File: src/rtl/imem_loader_pkg.sv
// Shared definitions for the instruction-memory loader: FSM encoding,
// length-field width and the capacity check.
package imem_loader_pkg;

  localparam int LEN_W = 16;

  localparam logic [2:0] ST_IDLE   = 3'd0;
  localparam logic [2:0] ST_LEN_LO = 3'd1;
  localparam logic [2:0] ST_LEN_HI = 3'd2;
  localparam logic [2:0] ST_DATA   = 3'd3;
  localparam logic [2:0] ST_FINISH = 3'd4;

  // A length of exactly 2^aw words is legal; one more is not.
  function automatic logic len_fits(input logic [LEN_W-1:0] n, input int unsigned aw);
    return {16'd0, n} <= (32'd1 << aw);
  endfunction

endpackage

File: src/rtl/imem_loader_byte_assembler.sv
// Packs a little-endian byte stream into 32-bit words; word_valid pulses
// the cycle after the fourth byte of each word is accepted.
module imem_loader_byte_assembler (
  input  logic        clk,
  input  logic        reset,
  input  logic        clear,
  input  logic        byte_valid,
  input  logic [7:0]  byte_data,
  output logic [1:0]  byte_idx,
  output logic        word_valid,
  output logic [31:0] word
);

  logic [1:0]  idx_q, idx_d;
  logic [23:0] sh_q, sh_d;
  logic [31:0] word_q, word_d;
  logic        wv_q, wv_d;

  always_comb begin
    idx_d  = idx_q;
    sh_d   = sh_q;
    word_d = word_q;
    wv_d   = 1'b0;
    if (clear) begin
      idx_d = 2'd0;
    end else if (byte_valid) begin
      // Bytes shift in from the top, so after three the first sits in [7:0].
      if (idx_q == 2'd3) begin
        word_d = {byte_data, sh_q};
        wv_d   = 1'b1;
      end else begin
        sh_d = {byte_data, sh_q[23:8]};
      end
      idx_d = idx_q + 2'd1;
    end
  end

  always_ff @(posedge clk or negedge reset) begin
    if (!reset) begin
      idx_q  <= 2'd0;
      sh_q   <= '0;
      word_q <= '0;
      wv_q   <= 1'b0;
    end else begin
      idx_q  <= idx_d;
      sh_q   <= sh_d;
      word_q <= word_d;
      wv_q   <= wv_d;
    end
  end

  assign byte_idx   = idx_q;
  assign word_valid = wv_q;
  assign word       = word_q;

endmodule

File: src/rtl/imem_loader.sv
// Boot loader: parses a length-prefixed byte stream, writes words into
// instruction memory and holds the CPU in reset while a load is in flight.
module imem_loader
  import imem_loader_pkg::*;
#(
  parameter int ADDR_W    = 8,
  parameter bit BOOT_HOLD = 1'b1
) (
  input  logic              clk,
  input  logic              reset,
  input  logic              start,
  input  logic              rx_valid,
  input  logic [7:0]        rx_data,
  output logic              rx_ready,
  output logic              imem_we,
  output logic [ADDR_W-1:0] imem_addr,
  output logic [31:0]       imem_wdata,
  output logic              cpu_reset,
  output logic              busy,
  output logic              done,
  output logic              err,
  output logic [ADDR_W:0]   words_loaded
);

  localparam int CNT_W = ADDR_W + 1;

  logic [2:0]        state_q, state_d;
  logic [7:0]        len_lo_q, len_lo_d;
  logic [LEN_W-1:0]  len_q, len_d;
  logic [CNT_W-1:0]  rcvd_q, rcvd_d;
  logic [CNT_W-1:0]  loaded_q, loaded_d;
  logic [ADDR_W-1:0] addr_q, addr_d;
  logic              err_q, err_d;
  logic              cpu_rst_q, cpu_rst_d;

  logic              accept, data_byte, asm_clear, word_valid;
  logic [1:0]        byte_idx;
  logic [31:0]       word;
  logic [LEN_W-1:0]  len_in;

  assign len_in = {rx_data, len_lo_q};

  // Stop accepting once every word's bytes are in; the final write drains after.
  assign rx_ready  = (state_q == ST_LEN_LO) || (state_q == ST_LEN_HI) ||
                     ((state_q == ST_DATA) && (LEN_W'(rcvd_q) < len_q));
  assign accept    = rx_valid && rx_ready;
  assign data_byte = accept && (state_q == ST_DATA);

  imem_loader_byte_assembler u_asm (
    .clk        (clk),
    .reset      (reset),
    .clear      (asm_clear),
    .byte_valid (data_byte),
    .byte_data  (rx_data),
    .byte_idx   (byte_idx),
    .word_valid (word_valid),
    .word       (word)
  );

  always_comb begin
    state_d   = state_q;
    len_lo_d  = len_lo_q;
    len_d     = len_q;
    rcvd_d    = rcvd_q;
    loaded_d  = loaded_q;
    addr_d    = addr_q;
    err_d     = err_q;
    cpu_rst_d = cpu_rst_q;
    asm_clear = 1'b0;
    case (state_q)
      ST_IDLE: begin
        if (start) begin
          state_d   = ST_LEN_LO;
          err_d     = 1'b0;
          loaded_d  = '0;
          cpu_rst_d = 1'b1;
        end
      end
      ST_LEN_LO: begin
        if (accept) begin
          len_lo_d = rx_data;
          state_d  = ST_LEN_HI;
        end
      end
      ST_LEN_HI: begin
        if (accept) begin
          len_d = len_in;
          if (len_in == '0) begin
            state_d = ST_FINISH;
          end else if (!len_fits(len_in, ADDR_W)) begin
            err_d   = 1'b1;
            state_d = ST_IDLE;
          end else begin
            state_d   = ST_DATA;
            rcvd_d    = '0;
            addr_d    = '0;
            asm_clear = 1'b1;
          end
        end
      end
      ST_DATA: begin
        // Address latched with the word, so it never steps past the last slot.
        if (data_byte && (byte_idx == 2'd3)) begin
          addr_d = rcvd_q[ADDR_W-1:0];
          rcvd_d = rcvd_q + CNT_W'(1);
        end
        if (word_valid) begin
          loaded_d = loaded_q + CNT_W'(1);
          if (LEN_W'(loaded_q) + LEN_W'(1) == len_q)
            state_d = ST_FINISH;
        end
      end
      ST_FINISH: begin
        state_d   = ST_IDLE;
        cpu_rst_d = 1'b0;
      end
      default: state_d = ST_IDLE;
    endcase
  end

  always_ff @(posedge clk or negedge reset) begin
    if (!reset) begin
      state_q   <= ST_IDLE;
      len_lo_q  <= '0;
      len_q     <= '0;
      rcvd_q    <= '0;
      loaded_q  <= '0;
      addr_q    <= '0;
      err_q     <= 1'b0;
      cpu_rst_q <= BOOT_HOLD;
    end else begin
      state_q   <= state_d;
      len_lo_q  <= len_lo_d;
      len_q     <= len_d;
      rcvd_q    <= rcvd_d;
      loaded_q  <= loaded_d;
      addr_q    <= addr_d;
      err_q     <= err_d;
      cpu_rst_q <= cpu_rst_d;
    end
  end

  assign imem_we      = word_valid;
  assign imem_wdata   = word;
  assign imem_addr    = addr_q;
  assign busy         = (state_q != ST_IDLE);
  assign done         = (state_q == ST_FINISH);
  assign err          = err_q;
  assign cpu_reset    = cpu_rst_q;
  assign words_loaded = loaded_q;

endmodule

File: config.mk
export PLATFORM = asap7
export DESIGN_NAME = imem_loader
export DESIGN_NICKNAME = d
export VERILOG_FILES = /design/src/rtl/imem_loader_pkg.sv /design/src/rtl/imem_loader_byte_assembler.sv /design/src/rtl/imem_loader.sv
export SDC_FILE = /design/constraint.sdc
export NUM_CORES = 1
export LEC_CHECK = 0
export BUFFER_PORTS_ARGS = -buffer_cell BUFx2_ASAP7_75t_R
export CORE_MARGIN = 1.2
export CORE_UTILIZATION = 25
export CORNER = TC
export DETAILED_ROUTE_END_ITERATION = 8
export SLEW_MARGIN = 5
export SYNTH_ARGS = -nofsm -noshare
export SYNTH_HDL_FRONTEND = slang
export SYNTH_SLANG_ARGS = --single-unit
File: constraint.sdc
# times in ps, capacitances in fF
create_clock -name clk -period 1182 [get_ports clk]
set_clock_uncertainty 5 [all_clocks]
set_input_delay 59.1 -clock clk [delete_from_list [all_inputs] [get_ports clk]]
set_output_delay 59.1 -clock clk [all_outputs]
set_load 1 [all_outputs]
==> results.cfg <==
[power]
p_leak_uw = 0.07369
peakVddDrop_uv = 1102
powerDensity_nw_per_um2 = 4592

[clock_tree]
numCtsBuffers = 17
cts_resized = 0
cts_sinks = 114
clk_pin_slew_ps = 15
cts_tree = built
htree_levels = 4
clkLatencyLatePin_ps = 85
clockBufferDepth = 2
cts_root_buffer = BUFx4

[grt]
grt_util_m2 = 0.1190
grt_start_max_net_pins = 59
grt_busiest_layer = M2
first_global_vias = 5130
m4_usage = 0.01973
gr-usage-m3 = 0.09817
grt_pass1_wl_um = 2778
grt_overflow_total = 0
track_usage = 0.05093

[final_layout]
n_fill_cell = 1548
nNetsFinal = 773
area.growth.synth_to_final_pct = 22.02
layout_common_cells = 114 x DFFASRHQNx1, 114 x TIEHIx1, 87 x INVx1
layout-drive-gt1-share = 0.2610
stdcell_count = 908
register_area_um2 = 43.22
multi_input_area_um2 = 34.76
n_antenna_cell = 0
final_area_um2 = 102.9

[setup_path]
worst_setup_path_start_kind = register
worstSetupPathType = register to register
worstPathArrival_ps = 630
critPathMaxFanout = 50
end_kind = register
crit_required_ps = 1241

[timing]
setup_tns_ps = 0
post-route-min-period_ps = 571.5
max_freq_mhz = 1750
drv_slew = 0
period_share = 0.4835
rsz0062_at_grt = no
setup_viol = 0
hold_viol_final = 0
tightestPinTransition_ps = 237.1
max_slew_margin = 0.2591

[placed_design]
place_area_um2 = 95.73
gp_congestion = 0.5326
place.detailed.hpwl_um = 1274
dpl.cell_count = 869
port_buffers = 66

[status]
status = complete, no violations

[logic_synthesis]
synth_area_leader_cell = DFFASRHQNx1
syn_area_um2 = 84.36
synth_area_leaders = DFFASRHQNx1 51%, AO21x1 6.8%, AND3x1 5.3%
synth_ff_type = DFFASRHQNx1
synth-simple-area-share = 0.1863
ys_seq_area_frac = 0.5123
synth_comb_area_leader = compound AO/OA/AOI/OAI gates
synth_fa_ha_area_frac = 0.003111
async_flop_share = 1.000
synth-seq-cells = 114
synthDistinctLibCells = 35
synth_compound_area_frac = 0.1958
synth_xor_area_frac = 0.02679
syn_inst = 586
postSynthAreaPerCell_um2 = 0.1440
ys_warn_count = 1
synth_top_area_frac = 0.5123

[routing]
detail-route-antenna-nets = 0
wl_um = 1784
drt_first_pass_iters = 4
drc = 0
vias = 5863
post_drt_via_cell_ratio = 6.457
wire_per_inst_um = 1.965
first_iter_violations = 128

[die]
core_um2 = 331.2
die_h_um = 20.77
initial_core_util = 0.2547
rows = 67
pin_count = 67
die_x_um = 20.77
die_area_um2 = 431.4

[worst_hold_path]
worstHoldPathType = input pin to register

[job]
max_cap_viol_count = 0
worst max-delay path, stage by stage (launching register included):
cell,delay (ps)
DFFASRHQNx1,91
NOR2x1,73
AND4x1,52
AND2x2,24
OA211x2,41
NOR2x2,60
INVx2,115
AND5x1,61
AO21x1,18
path summary, 6_finish.rpt:
path | slack, ps | endpoint | cells after the start | startpoint
worst max-delay path | 611 | rcvd_q[6] | 8 | state_q[1]
worst min-delay path | 4 | len_lo_q[1] | 2 | rx_data[1]
worst max register to register | 611 | rcvd_q[6] | 8 | state_q[1]
worst min register to register | 52 | err | 1 | err
max in group asynchronous | 985 | u_asm.word[9] | 3 | reset
min in group asynchronous | 9 | imem_addr[0] | 2 | reset
repair_timing:
item,in CTS,in global routing
hold endpoints to repair,10,2
setup buffers,0,0
hold buffers,6,1
report_power, final:
part | total, uW | internal [uW] | switching [uW]
sequential | 184 | 153 | 31.1
combinational | 155 | 78.7 | 76.6
clock | 133 | 71.3 | 61.6
flip-flops by register name, indices dropped and copies added (netlist names):
register / cells
cpu_reset: 1
err: 1
imem_addr: 8
len_lo_q: 8
len_q: 16
rcvd_q: 9
state_q: 3
u_asm.byte_idx: 2
u_asm.sh_q: 24
u_asm.word: 32
u_asm.word_valid: 1
words_loaded: 9
cell type report:
| cell class | instances | share of cell area |
|---|---|---|
| timing repair buffer | 75 | 0.05354 |
| sequential | 114 | 0.4198 |
| clock buffer | 18 | 0.03470 |
| inverter | 88 | 0.03754 |
| tie | 114 | 0.04844 |
| clock inverter | 14 | 0.03031 |
| multi-input combinational | 351 | 0.3377 |
| tap | 134 | 0.03796 |
per-layer routing:
| metal | wire, um | vias to the layer above |
|---|---|---|
| M2 | 726 | 3317 |
| M5 | 42 | 2 |
| M1 | - | 2196 |
| M4 | 151 | 56 |
| M3 | 862 | 292 |
| M6 | 0 | 0 |
| M7 | 0 | - |
synthesized netlist by cell type (7+ instances only):
cell type	n
BUFx2	26
XNOR2x2	7
AOI21x1	19
OR3x1	18
AND3x1	51
AO21x1	66
DFFASRHQNx1	114
OA21x2	43
OAI21x1	7
NAND2x1	38
NOR2x1	21
AND4x1	10
AO32x1	9
INVx1	87
AND2x2	19
per-stage QoR:
stage | hold slack, ps | total power [uW] | utilization | setup slack [ps]
detailed placement | 53.29 | 342.8 | 0.2891 | 615.0
global route | 1.013 | 490.9 | 0.3108 | 589.0
global placement | 52.18 | 342.0 | 0.2891 | 626.0
finish | 4.463 | 472.6 | 0.3108 | 610.5
CTS | 0.7716 | 476.3 | 0.3106 | 609.2
floorplan | 27.43 | 307.7 | - | 778.7
cell families after synthesis:
group                      count (synthesis)
DFF                                      114
and+or+nand+nor                          175
buffers and inverters                    120
other                                      1
xor gates and xnor gates                  14
adders and majority gates                  2
AOI/OAI and AO/OA                        160
No activity file was read; power rests on OpenSTA's default activity.
